--- src/rtl/p2s_shift_ack.sv ---
// p2s_shift_ack: parallel-to-serial transmitter for an IIC master datapath.
// A WIDTH-bit word is accepted on valid & ready and shifted out one bit per SCL low phase.
// An optional ACK slot can follow the last bit. SCL is oversampled in the CLK domain.
//
// Ports:
//   CLK      in   system clock, all state on posedge
//   RST      in   asynchronous active-high reset
//   SCL      in   bus clock, asynchronous, synchronised internally
//   DATA_IN  in   word to transmit, captured on load
//   valid    in   word available; load on valid & ready
//   ready    out  block idle, can accept a word
//   SDA_OUT  out  serial bit value, meaningful when SDA_OE=1
//   SDA_OE   out  1: drive SDA_OUT onto the pad; 0: release the line
//   SDA_IN   in   pad SDA value, sampled in the ACK slot
//   p2s_end  out  one-CLK pulse when the word (and ACK slot, if enabled) completes
//   ack_ok   out  last ACK slot saw SDA_IN=0; held until the next ACK slot
module p2s_shift_ack #(
    parameter int unsigned WIDTH       = 8,
    parameter bit          MSB_FIRST   = 1'b1,
    parameter bit          ACK_EN      = 1'b1,
    parameter int unsigned SYNC_STAGES = 2
) (
    input  logic             CLK,
    input  logic             RST,
    input  logic             SCL,
    input  logic [WIDTH-1:0] DATA_IN,
    input  logic             valid,
    output logic             ready,
    output logic             SDA_OUT,
    output logic             SDA_OE,
    input  logic             SDA_IN,
    output logic             p2s_end,
    output logic             ack_ok
);

    localparam int unsigned    CntW    = $clog2(WIDTH + 1);
    localparam logic [CntW-1:0] CntInit = CntW'(WIDTH);
    localparam logic [CntW-1:0] CntOne  = CntW'(1);

    typedef enum logic [1:0] {
        StIdle,
        StShift,
        StLast,
        StAck
    } state_e;

    state_e                 r_state;
    state_e                 w_state_d;
    logic [SYNC_STAGES-1:0] r_sync;
    logic                   r_hist;
    logic [WIDTH-1:0]       r_shreg;
    logic [WIDTH-1:0]       w_shreg_d;
    logic [CntW-1:0]        r_cnt;
    logic [CntW-1:0]        w_cnt_d;
    logic                   r_sda_out;
    logic                   w_sda_out_d;
    logic                   r_sda_oe;
    logic                   w_sda_oe_d;
    logic                   r_p2s_end;
    logic                   w_p2s_end_d;
    logic                   r_ack_ok;
    logic                   w_ack_ok_d;

    logic                   w_scl_s;
    logic                   w_scl_fall;
    logic                   w_scl_rise;
    logic                   w_next_bit;
    logic [WIDTH-1:0]       w_shifted;

    // SCL synchroniser plus history flop; reset to 1s so an idle-high bus gives no edge.
    always_ff @(posedge CLK or posedge RST) begin
        if (RST) begin
            r_sync <= '1;
            r_hist <= 1'b1;
        end else begin
            r_sync <= {r_sync[SYNC_STAGES-2:0], SCL};
            r_hist <= r_sync[SYNC_STAGES-1];
        end
    end

    assign w_scl_s    = r_sync[SYNC_STAGES-1];
    assign w_scl_fall = r_hist & ~w_scl_s;
    assign w_scl_rise = ~r_hist & w_scl_s;

    assign w_next_bit = MSB_FIRST ? r_shreg[WIDTH-1] : r_shreg[0];
    assign w_shifted  = MSB_FIRST ? {r_shreg[WIDTH-2:0], 1'b0} : {1'b0, r_shreg[WIDTH-1:1]};

    always_ff @(posedge CLK or posedge RST) begin
        if (RST) begin
            r_state   <= StIdle;
            r_shreg   <= '0;
            r_cnt     <= '0;
            r_sda_out <= 1'b1;
            r_sda_oe  <= 1'b0;
            r_p2s_end <= 1'b0;
            r_ack_ok  <= 1'b0;
        end else begin
            r_state   <= w_state_d;
            r_shreg   <= w_shreg_d;
            r_cnt     <= w_cnt_d;
            r_sda_out <= w_sda_out_d;
            r_sda_oe  <= w_sda_oe_d;
            r_p2s_end <= w_p2s_end_d;
            r_ack_ok  <= w_ack_ok_d;
        end
    end

    always_comb begin
        w_state_d   = r_state;
        w_shreg_d   = r_shreg;
        w_cnt_d     = r_cnt;
        w_sda_out_d = r_sda_out;
        w_sda_oe_d  = r_sda_oe;
        w_p2s_end_d = 1'b0;
        w_ack_ok_d  = r_ack_ok;

        unique case (r_state)
            StIdle: begin
                // After a no-ACK word the last bit is held until the next fall for hold time.
                if (w_scl_fall) begin
                    w_sda_oe_d  = 1'b0;
                    w_sda_out_d = 1'b1;
                end
                if (valid) begin
                    w_shreg_d = DATA_IN;
                    w_cnt_d   = CntInit;
                    w_state_d = StShift;
                end
            end
            StShift: begin
                if (w_scl_fall) begin
                    if (r_cnt != '0) begin
                        w_sda_oe_d  = 1'b1;
                        w_sda_out_d = w_next_bit;
                        w_shreg_d   = w_shifted;
                        w_cnt_d     = r_cnt - CntOne;
                        // Without an ACK slot the word ends on this last bit's high phase.
                        if (r_cnt == CntOne && !ACK_EN) begin
                            w_state_d = StLast;
                        end
                    end else begin
                        w_sda_oe_d = 1'b0;
                        w_state_d  = StAck;
                    end
                end
            end
            StLast: begin
                if (w_scl_rise) begin
                    w_p2s_end_d = 1'b1;
                    w_state_d   = StIdle;
                end
            end
            StAck: begin
                w_sda_oe_d = 1'b0;
                if (w_scl_rise) begin
                    w_ack_ok_d  = ~SDA_IN;
                    w_p2s_end_d = 1'b1;
                    w_state_d   = StIdle;
                end
            end
            default: begin
                w_state_d = StIdle;
            end
        endcase
    end

    assign ready   = (r_state == StIdle);
    assign SDA_OUT = r_sda_out;
    assign SDA_OE  = r_sda_oe;
    assign p2s_end = r_p2s_end;
    assign ack_ok  = r_ack_ok;

endmodule
--- config.mk ---
export PLATFORM = ihp-sg13g2
export DESIGN_NAME = p2s_shift_ack
export DESIGN_NICKNAME = d
export VERILOG_FILES = /design/src/rtl/p2s_shift_ack.sv
export SDC_FILE = /design/constraint.sdc
export NUM_CORES = 1
export LEC_CHECK = 0
export ABC_AREA = 0
export ABC_CLOCK_PERIOD_IN_PS = 1490
export BUFFER_PORTS_ARGS = -buffer_cell sg13g2_buf_2
export CORE_MARGIN = 24
export CORE_UTILIZATION = 40
export DETAILED_ROUTE_END_ITERATION = 10
export PLACE_DENSITY = 0.6
export SYNTH_ARGS = -nofsm -noshare
export SYNTH_HDL_FRONTEND = slang
export SYNTH_SLANG_ARGS = --single-unit
--- constraint.sdc ---
create_clock -name CLK -period 1.49 [get_ports CLK]
set_input_delay 0.2235 -clock CLK [delete_from_list [all_inputs] [get_ports CLK]]
set_output_delay 0.2235 -clock CLK [all_outputs]
set_load 0.01 [all_outputs]
==> reports/results.txt, run 1 <==
Design Area, Final: 1980 um^2
Buf/Inv on CP: 1
Worst-Margin Slew: 228 ps
Rows: 16
Initial Util: 44.1%
crit path from: r_state[0]$_DFFE_PP0P_
die area: 13,100 um^2
drt drc: 0
Levels on crit path: 5
crit-path cells: nor2b_2 > a22oi_1 > nand2b_2 > buf_1 > mux2_1
Worst path slowest cell: dfrbpq_1
routability cong.: 0.457
IO Pins: 18
headroom to the max-slew limit: 90.9%
Slew Viols, Final: 0
DRT Wirelength: 2640 um
Worst R2R Setup Slack: 240 ps
CP peak stage delay: 270 ps
Mapped Nets: 99
Reg2Reg Depth: 5
Total Routing Usage GR: 3.07%
max cap viols: 0
Vias/cell: 5.60
Fmax: 800 MHz
unrepaired setup endpoints after global routing: no
Area after DPL: 1920 um^2
pins over their fanout limit: 0
largest net degree at the start of global routing: 9
die height: 114 um
Setup TNS: 0 ps
HPWL Detailed: 2110 um
Crit. End Element: flip-flop
sequential area share after synthesis: 58.2%
H-tree depth: 2
clock sinks: 21
crit path capture: r_shreg[7]$_DFFE_PP0P_
Synth Area per Inst: 20.5 um^2
crit path launch type: flip-flop
Die Wd: 114 um
Synth Cell Area: 1770 um^2
peak supply drop: 0.00792 V
total gr overflow: 0
Setup Crit Path Kind: flip-flop to flip-flop
Layout fillers: 237
fin crit share: 83.9%
Syn. warnings: 1
CTS tree: built
Crit path arrival time: 1320 ps
min cycle time layout: 1250 ps
first-pass GRT wire length: 4170 um
I/O Buffers: 17
clock buffer depth: 2
ANT nets after route: 0
average wire per standard cell: 23.4 um
pwr/cell area: 945 nW/um^2
Yosys reg bits: 21
Clock Latency Late Sink: 190 ps
DRT Pass-1 Iters: 4
share of cells above drive strength 1: 23.9%
via count: 633
Worst EP required: 1560 ps
number of setup buffers added after CTS: 0
Area Growth Syn to Fin: 12.1%
Root Driver: buf_2
P_leak: 135 nW
num tapcells: 0
core area: 4010 um^2
Final setup viols: 0
FF-to-FF End: r_shreg[7]$_DFFE_PP0P_
Top delay family on crit path: simple AND/OR/NAND/NOR gates
# resized after CTS: 0
Syn Inst Count: 86
Cell variety after synth: 22
vias in the first global route: 688
status: finished clean
initial antenna violation count: 0
Reg-to-Reg Start: r_state[0]$_DFFE_PP0P_
Worst Skew: 5.47 ps
CTS clock-pin slew for the worst setup and hold paths: 60 ps
Final Hold Fails: 0
number of nets in the layout: 125
# diodes: 0
largest fanout on the critical path: 8
cts hold-fix bufs: 0
total CTS buffers: 5
initial drt markers: 45
Hold Crit Class: input port to flip-flop
==> worst min path at each step <==
stage / startpoint / end / depth (start not counted) / slack (ps)
floorplan: r_sync[0]$_DFF_PP1_ / r_sync[1]$_DFF_PP1_ / 0 / 180
global placement: r_sync[0]$_DFF_PP1_ / r_sync[1]$_DFF_PP1_ / 0 / 190
detailed placement: r_sync[0]$_DFF_PP1_ / r_sync[1]$_DFF_PP1_ / 0 / 180
CTS: SCL / r_sync[0]$_DFF_PP1_ / 2 / 120
global route: SCL / r_sync[0]$_DFF_PP1_ / 2 / 110
finish: SCL / r_sync[0]$_DFF_PP1_ / 2 / 130
==> cell families (layout without fill, tap and decap cells) <==
kind of cell	Yosys count	in the layout	synth area share (%)
buf+inv	8	35	3.59
mux	15	15	15.5
flops	21	21	58.2
compound gates	13	13	7.08
simple gates	29	29	15.6
==> metrics by stage <==
| step | worst slack [ps] | hold WS [ps] | util, % | std cells | power (W) |
|---|---|---|---|---|---|
| finish | 240 | 133 | 49.5 | 113 | 0.00187 |
| global route | 151 | 107 | 49.5 | 113 | 0.00199 |
| CTS | 229 | 124 | 49.5 | 113 | 0.00190 |
| detailed placement | 268 | 184 | 47.9 | 105 | 0.00171 |
| global placement | 277 | 186 | 47.9 | 105 | 0.00170 |
| floorplan | 514 | 184 | - | 86 | 0.00159 |
==> cell type report <==
| type | instances | area (um^2) | share of cell area, % |
|---|---|---|---|
| clock buffers | 5 | 45.4 | 2.29 |
| clock inverters | 3 | 16.3 | 0.824 |
| inverters | 6 | 32.7 | 1.65 |
| multi-input cells | 57 | 675 | 34.1 |
| flip-flops and latches | 21 | 1030 | 51.9 |
| repair buffers | 21 | 183 | 9.25 |
==> cells in the mapped netlist (all sizes together) <==
master   n  area share, %
nor4     2            1.8
nor3     2            1.0
buf      2            1.7
o21ai    9            4.6
nor2     4            1.6
a22oi    2            1.2
and2     2            1.0
a21o     1           0.72
inv      6            1.8
nand2    7            2.9
mux2    15             16
nand3    3            1.5
nand2b   5            2.9
nor2b    3            2.0
a21oi    1           0.51
dfrbpq  21             58
or4      1           0.82
==> flip-flops by register name, summed over array words and instances (netlist names) <==
register and count:
r_state 2, r_sync 2, SDA_OE 1, r_cnt 4
SDA_OUT 1, ack_ok 1, r_hist 1, r_shreg 8
p2s_end 1
==> report_power, final <==
group	internal, W	switching (W)	total, W
Clock	0.0000730	0.000114	0.000187
Sequential	0.00104	0.0000961	0.00114
Combinational	0.000314	0.000232	0.000545
Total	0.00143	0.000442	0.00187
==> cell usage in the layout (no fill, tap or decap) <==
cell type   n
buf_2      22
dfrbpq_1   21
mux2_1     14
inv_1       9
o21ai_1     9
nand2_1     7
nand2b_1    4
nor2_1      4
buf_1       4
nand3_1     3
nor2b_2     2
a22oi_1     2
and2_1      2
nor3_1      2
nor4_2      1
nand2b_2    1
nor4_1      1
a21o_1      1
nor2b_1     1
or4_1       1
a21oi_1     1
mux2_2      1
==> worst reg2reg max path, stage delays in order, from the launching register on <==
cell      delay, ps
dfrbpq_1        270
nor2b_2         180
a22oi_1         150
nand2b_2        210
buf_1           160
mux2_1          160
==> metal layers <==
layer	track usage [%]	vias up	wire, um
Metal1	-	364	-
Metal2	8.12	262	1540
Metal3	4.57	5	1060
Metal4	0	2	31
Metal5	0	-	10
Note: power is estimated with default switching activity, not from simulation.
==> run 2: changes to the inputs <==
--- a/config.mk
+++ b/config.mk
@@ -6,12 +6,12 @@
 export NUM_CORES = 1
 export LEC_CHECK = 0
 export ABC_AREA = 0
-export ABC_CLOCK_PERIOD_IN_PS = 1490
+export ABC_CLOCK_PERIOD_IN_PS = 1070
 export BUFFER_PORTS_ARGS = -buffer_cell sg13g2_buf_2
 export CORE_MARGIN = 24
 export CORE_UTILIZATION = 40
 export DETAILED_ROUTE_END_ITERATION = 10
-export PLACE_DENSITY = 0.6
+export PLACE_DENSITY = 0.63
 export SYNTH_ARGS = -nofsm -noshare
 export SYNTH_HDL_FRONTEND = slang
 export SYNTH_SLANG_ARGS = --single-unit
==> constraint.sdc (replaced) <==
create_clock -name CLK -period 1.07 [get_ports CLK]
set_input_delay 0.1605 -clock CLK [delete_from_list [all_inputs] [get_ports CLK]]
set_output_delay 0.1605 -clock CLK [all_outputs]
set_load 0.01 [all_outputs]
==> run 2 against run 1 <==
Final cell count increased by 3.5%. First-iteration DRC count decreased by 20%. Total power increased by 44%. Core utilization increased by 1.3 points. Sequential power increased by 39%. Sequential share of layout area decreased by 1.2 points. Combinational power increased by 54%. Via count increased by 6.6%. Highest routed layer is now Metal4. Hold slack got worse by 67 ps. Flip-flop and latch count unchanged. Die area unchanged. Maximum frequency increased by 26%.
==> reports/results.txt, run 2 (same netlist as run 1, synthesis figures left out) <==
status: finished clean (unchanged)
length of routed wiring on Metal2: 1610 um (was 1540 um)
Area after DPL: 1970 um^2 (was 1920 um^2)
Net Sw Frac: 24.1% (was 23.6%)
Metal3 Routed Length: 1150 um (was 1060 um)
most common cell after layout, fill and taps aside: buf_2 (unchanged)
P_leak: 134 nW (was 135 nW)
unrepaired setup endpoints after global routing: no (unchanged)
Sw Pwr: 0.000648 W (was 0.000442 W)
Area Growth Syn to Fin: 15.0% (was 12.1%)
Pint: 0.00205 W (was 0.00143 W)
Crit. End Element: flip-flop (unchanged)
Crit path arrival time: 1090 ps (was 1320 ps)
Rows: 16 (unchanged)
Seq pwr share: 58.7% (was 60.9%)
CTS clock-pin slew for the worst setup and hold paths: 70 ps (was 60 ps)
Final Hold Fails: 0 (unchanged)
number of setup buffers added after CTS: 0 (unchanged)
Worst R2R Setup Slack: 80 ps (was 240 ps)
initial drt markers: 36 (was 45)
Final setup viols: 0 (unchanged)
Fmax: 1010 MHz (was 800 MHz)
headroom to the max-slew limit: 91.1% (was 90.9%)
average wire per standard cell: 23.9 um (was 23.4 um)
Vias/cell: 5.77 (was 5.60)
die area: 13,100 um^2 (unchanged)
pwr/cell area: 1330 nW/um^2 (was 945 nW/um^2)
min cycle time layout: 995 ps (was 1250 ps)
core area: 4010 um^2 (unchanged)
crit path launch type: flip-flop (unchanged)
Die Wd: 114 um (unchanged)
Setup Crit Path Kind: flip-flop to flip-flop (unchanged)
largest net degree at the start of global routing: 9 (unchanged)
HPWL Detailed: 2230 um (was 2110 um)
initial antenna violation count: 0 (unchanged)
Metal4 wire len: 32 um (was 31 um)
share of cells above drive strength 1: 26.5% (was 23.9%)
largest fanout on the critical path: 8 (unchanged)
drt drc: 0 (unchanged)
fin crit share: 93.0% (was 83.9%)
commonest non-fill, non-tap cells in the layout: buf_2 (24), dfrbpq_1 (20), mux2_1 (14) (was buf_2 (22), dfrbpq_1 (21), mux2_1 (14))
# diodes: 0 (unchanged)
Design Area, Final: 2030 um^2 (was 1980 um^2)
clock sinks: 21 (unchanged)
IO Pins: 18 (unchanged)
total gr overflow: 0 (unchanged)
via count: 675 (was 633)
Root Driver: buf_2 (unchanged)
Hold Crit Class: input port to flip-flop (unchanged)
Biggest register: r_shreg (unchanged)
Worst Skew: 7.27 ps (was 5.47 ps)
pins over their fanout limit: 0 (unchanged)
die height: 114 um (unchanged)
number of nets in the layout: 129 (was 125)
I/O Buffers: 17 (unchanged)
routability cong.: 0.452 (was 0.457)
Slew Viols, Final: 0 (unchanged)
DRT Wirelength: 2790 um (was 2640 um)
total CTS buffers: 5 (unchanged)
Worst EP required: 1160 ps (was 1560 ps)
Total Routing Usage GR: 3.24% (was 3.07%)
CTS tree: built (unchanged)
DRT Pass-1 Iters: 3 (was 4)
peak supply drop: 0.00823 V (was 0.00792 V)
ANT nets after route: 0 (unchanged)
Setup TNS: 0 ps (unchanged)
num tapcells: 0 (unchanged)
H-tree depth: 2 (unchanged)
biggest regs: r_shreg (8), r_cnt (4) (unchanged)
first-pass GRT wire length: 4450 um (was 4170 um)
Worst-Margin Slew: 224 ps (was 228 ps)
Combinational Power Share: 31.1% (was 29.1%)
clock buffer depth: 2 (unchanged)
max cap viols: 0 (unchanged)
vias in the first global route: 729 (was 688)
max FFs per register: 8 (unchanged)
clock power share: 10.1% (was 10.0%)
highest routed layer: Metal4 (was Metal5)
Total Power: 0.00269 W (was 0.00187 W)
Clock Latency Late Sink: 200 ps (was 190 ps)
Initial Util: 44.1% (unchanged)
## run 2: routing by layer
layer | GRT usage [%] | up-vias
Metal5 | 0 | -
Metal3 | 4.72 | 11
Metal1 | - | 372
Metal4 | 0 | 0
Metal2 | 8.75 | 292
## run 2: power groups by stage
stage / Combinational [W] / Clock, W / Sequential [W]
final: 0.000839 / 0.000273 / 0.00158
after global routing: 0.000930 / 0.000317 / 0.00161
after CTS: 0.000853 / 0.000280 / 0.00158
after detailed placement: 0.000847 / 0 / 0.00161
after global placement: 0.000838 / 0 / 0.00159
after floorplan: 0.000630 / 0 / 0.00158
## run 2: critical path: stages (launching register included)
cell      delay, ps
dfrbpq_1        220
nor4_2          170
nand2_1         140
nand2b_2         90
buf_8           100
mux2_2          170
## run 2: layout make-up
type / instances / area, um^2
sequential: 21 / 1030
clock inverter: 3 / 16.3
inverter: 6 / 32.7
multi-input combinational: 57 / 675
fill: 229 / 1970
clock buffer: 5 / 45.4
timing repair buffer: 25 / 232
## run 2: path summary, 6_finish.rpt
kind | from | end | cells after the start
max | r_cnt[1]$_DFFE_PP0P_ | r_shreg[3]$_DFFE_PP0P_ | 5
min | SCL | r_sync[0]$_DFF_PP1_ | 2
max reg2reg | r_cnt[1]$_DFFE_PP0P_ | r_shreg[3]$_DFFE_PP0P_ | 5
min reg2reg | r_sync[0]$_DFF_PP1_ | r_sync[1]$_DFF_PP1_ | 0
max in group asynchronous | RST | SDA_OUT$_DFFE_PP1P_ | 3
min in group asynchronous | RST | r_shreg[1]$_DFFE_PP0P_ | 2
## run 2: what timing repair did
action                                  CTS  global route
resized for setup                         0             1
endpoints found under the setup margin    0             8
hold buffers                              0             0
## run 2: per-stage QoR
step | hold slack, ps | worst slack [ps] | utilization (%) | cells
after floorplan | 184 | 93.7 | - | 86
after global placement | 187 | 99.8 | 49.1 | 109
after detailed placement | 186 | 57.6 | 49.1 | 109
after CTS | 58.3 | 55.0 | 50.7 | 117
after global routing | 37.2 | 5.09 | 50.7 | 117
final | 65.9 | 75.1 | 50.7 | 117
==> run 3: changes to the inputs <==
--- a/config.mk
+++ b/config.mk
@@ -8,10 +8,13 @@
 export ABC_AREA = 0
 export ABC_CLOCK_PERIOD_IN_PS = 1070
 export BUFFER_PORTS_ARGS = -buffer_cell sg13g2_buf_2
-export CORE_MARGIN = 24
-export CORE_UTILIZATION = 40
+export CELL_PAD_IN_SITES_DETAIL_PLACEMENT = 0
+export CELL_PAD_IN_SITES_GLOBAL_PLACEMENT = 2
+export CORE_MARGIN = 35
+export CORE_UTILIZATION = 34
 export DETAILED_ROUTE_END_ITERATION = 10
-export PLACE_DENSITY = 0.63
+export PLACE_DENSITY = 0.74
+export SKIP_CTS_REPAIR_TIMING = 1
 export SYNTH_ARGS = -nofsm -noshare
 export SYNTH_HDL_FRONTEND = slang
 export SYNTH_SLANG_ARGS = --single-unit
==> run 3 against run 2 <==
Die area up 54%. Cell area up 1.9%. First-iteration DRC count fell by 25%. Global-route usage decreased by 1.1 points.
==> reports/results.txt, run 3 (same netlist as run 1, synthesis figures left out) <==
status: finished clean (unchanged)
DRT Pass-1 Iters: 3 (unchanged)
Root Driver: buf_4 (was buf_2)
total gr overflow: 0 (unchanged)
H-tree depth: 2 (unchanged)
DP Cell Count: 111 (was 109)
Crit path arrival time: 1090 ps (about the same)
Hold Crit Class: input port to flip-flop (unchanged)
initial antenna violation count: 0 (unchanged)
HPWL Detailed: 2470 um (was 2230 um)
Metal3 Routed Length: 1260 um (was 1150 um)
Initial Util: 36.1% (was 44.1%)
IO Pins: 18 (unchanged)
Rows: 18 (was 16)
Fmax: 982 MHz (was 1010 MHz)
most common cell after layout, fill and taps aside: dfrbpq_1 (was buf_2)
Final setup viols: 0 (unchanged)
Setup Crit Path Kind: flip-flop to flip-flop (unchanged)
pins over their fanout limit: 0 (unchanged)
initial drt markers: 27 (was 36)
Area after DPL: 1980 um^2 (was 1970 um^2)
Biggest register: r_shreg (unchanged)
Vias/cell: 5.61 (was 5.77)
largest net degree at the start of global routing: 9 (unchanged)
total CTS buffers: 5 (unchanged)
num tapcells: 0 (unchanged)
Setup TNS: 0 ps (unchanged)
ANT nets after route: 0 (unchanged)
multi-input combinational cell area: 675 um^2 (unchanged)
P_leak: 184 nW (was 134 nW)
commonest non-fill, non-tap cells in the layout: dfrbpq_1 (21), buf_2 (18), mux2_1 (14) (was buf_2 (24), dfrbpq_1 (20), mux2_1 (14))
max FFs per register: 8 (unchanged)
pwr/cell area: 1340 nW/um^2 (was 1330 nW/um^2)
fin crit share: 95.2% (was 93.0%)
Area Growth Syn to Fin: 17.1% (was 15.0%)
Total Routing Usage GR: 2.16% (was 3.24%)
die area: 20,200 um^2 (was 13,100 um^2)
biggest regs: r_shreg (8), r_cnt (4) (unchanged)
core area: 4900 um^2 (was 4010 um^2)
number of nets in the layout: 131 (was 129)
Crit. End Element: flip-flop (unchanged)
crit-path cells: nor2b_2 > a22oi_1 > nand2b_2 > buf_8 > mux2_2 (was nor4_2 > nand2_1 > nand2b_2 > buf_8 > mux2_2)
Layout fillers: 323 (was 229)
via count: 668 (was 675)
vias in the first global route: 722 (was 729)
max cap viols: 0 (unchanged)
first-pass GRT wire length: 4570 um (was 4450 um)
I/O Buffers: 17 (unchanged)
# diodes: 0 (unchanged)
length of routed wiring on Metal2: 1770 um (was 1610 um)
DRT Wirelength: 3040 um (was 2790 um)
unrepaired setup endpoints after global routing: no (unchanged)
clock sinks: 21 (unchanged)
post-layout instance count excluding filler cells: 119 (was 117)
CTS clock-pin slew for the worst setup and hold paths: 40 ps (was 70 ps)
CP peak stage delay: 260 ps (was 220 ps)
Die Wd: 142 um (was 114 um)
clock buffer depth: 2 (unchanged)
CTS tree: built (unchanged)
share of cells above drive strength 1: 24.4% (was 26.5%)
headroom to the max-slew limit: 91.4% (was 91.1%)
routability cong.: 0.469 (was 0.452)
drt drc: 0 (unchanged)
Top delay family on crit path: simple AND/OR/NAND/NOR gates (unchanged)
Worst-Margin Slew: 216 ps (was 224 ps)
die height: 142 um (was 114 um)
largest fanout on the critical path: 8 (unchanged)
average wire per standard cell: 25.6 um (was 23.9 um)
Clock Latency Late Sink: 190 ps (was 200 ps)
peak supply drop: 0.00673 V (was 0.00823 V)
min cycle time layout: 1020 ps (was 995 ps)
Buf/Inv on CP: 1 (unchanged)
Worst Skew: 3.67 ps (was 7.27 ps)
Design Area, Final: 2070 um^2 (was 2030 um^2)
Slew Viols, Final: 0 (unchanged)
Metal4 wire len: 6 um (was 32 um)
Final Hold Fails: 0 (unchanged)
Worst path slowest cell: dfrbpq_1 (unchanged)
Worst EP required: 1150 ps (was 1160 ps)
sequential cell area: 1030 um^2 (about the same)
crit path launch type: flip-flop (unchanged)
-- run 3: cell types whose count changed in the layout (fill, tap and decap cells not counted), sizes merged --
| cell | before | now |
|---|---|---|
| buf | 30 | 32 |
-- run 3: metrics by stage --
stage / util (%) / worst slack [ps] / power (W) / hold slack, ps
4_1_cts: 42.3 / 51.2 / 0.00282 / 73.1
6_report: 42.3 / 51.8 / 0.00278 / 77.6
2_1_floorplan: - / 93.7 / 0.00221 / 184
3_3_place_gp: 40.4 / 87.4 / 0.00246 / 186
3_5_place_dp: 40.4 / 58.1 / 0.00246 / 188
5_1_grt: 42.3 / 6.24 / 0.00293 / 67.3
-- run 3: power by group --
group / total [W] / internal [W] / switching, W
sequential: 0.00158 / 0.00146 / 0.000124
combinational: 0.000843 / 0.000494 / 0.000349
clock: 0.000356 / 0.000180 / 0.000176
total: 0.00278 / 0.00213 / 0.000649
-- run 3: final cells by class --
| class | instances | area share, % |
|---|---|---|
| flip-flops and latches | 21 | 49.7 |
| clock buffers | 5 | 3.51 |
| inverters | 6 | 1.58 |
| clock inverters | 3 | 0.789 |
| repair buffers | 27 | 11.8 |
| multi-input cells | 57 | 32.6 |
-- run 3: path summary, 6_finish.rpt --
path                                          end  cells after the start                   start  slack (ps)
setup / recovery           r_shreg[3]$_DFFE_PP0P_                      5  r_state[0]$_DFFE_PP0P_          50
hold / removal                r_sync[0]$_DFF_PP1_                      2                     SCL          80
setup reg to reg           r_shreg[3]$_DFFE_PP0P_                      5  r_state[0]$_DFFE_PP0P_          50
hold reg to reg               r_sync[1]$_DFF_PP1_                      0     r_sync[0]$_DFF_PP1_         200
max in group asynchronous  r_shreg[4]$_DFFE_PP0P_                      3                     RST         570
min in group asynchronous    r_cnt[1]$_DFFE_PP0P_                      2                     RST         210
-- run 3: routing by layer --
layer,global-route usage [%],part of all wire (%)
Metal5,0,0
Metal4,0,0.20
Metal3,3.37,41
Metal2,5.52,58
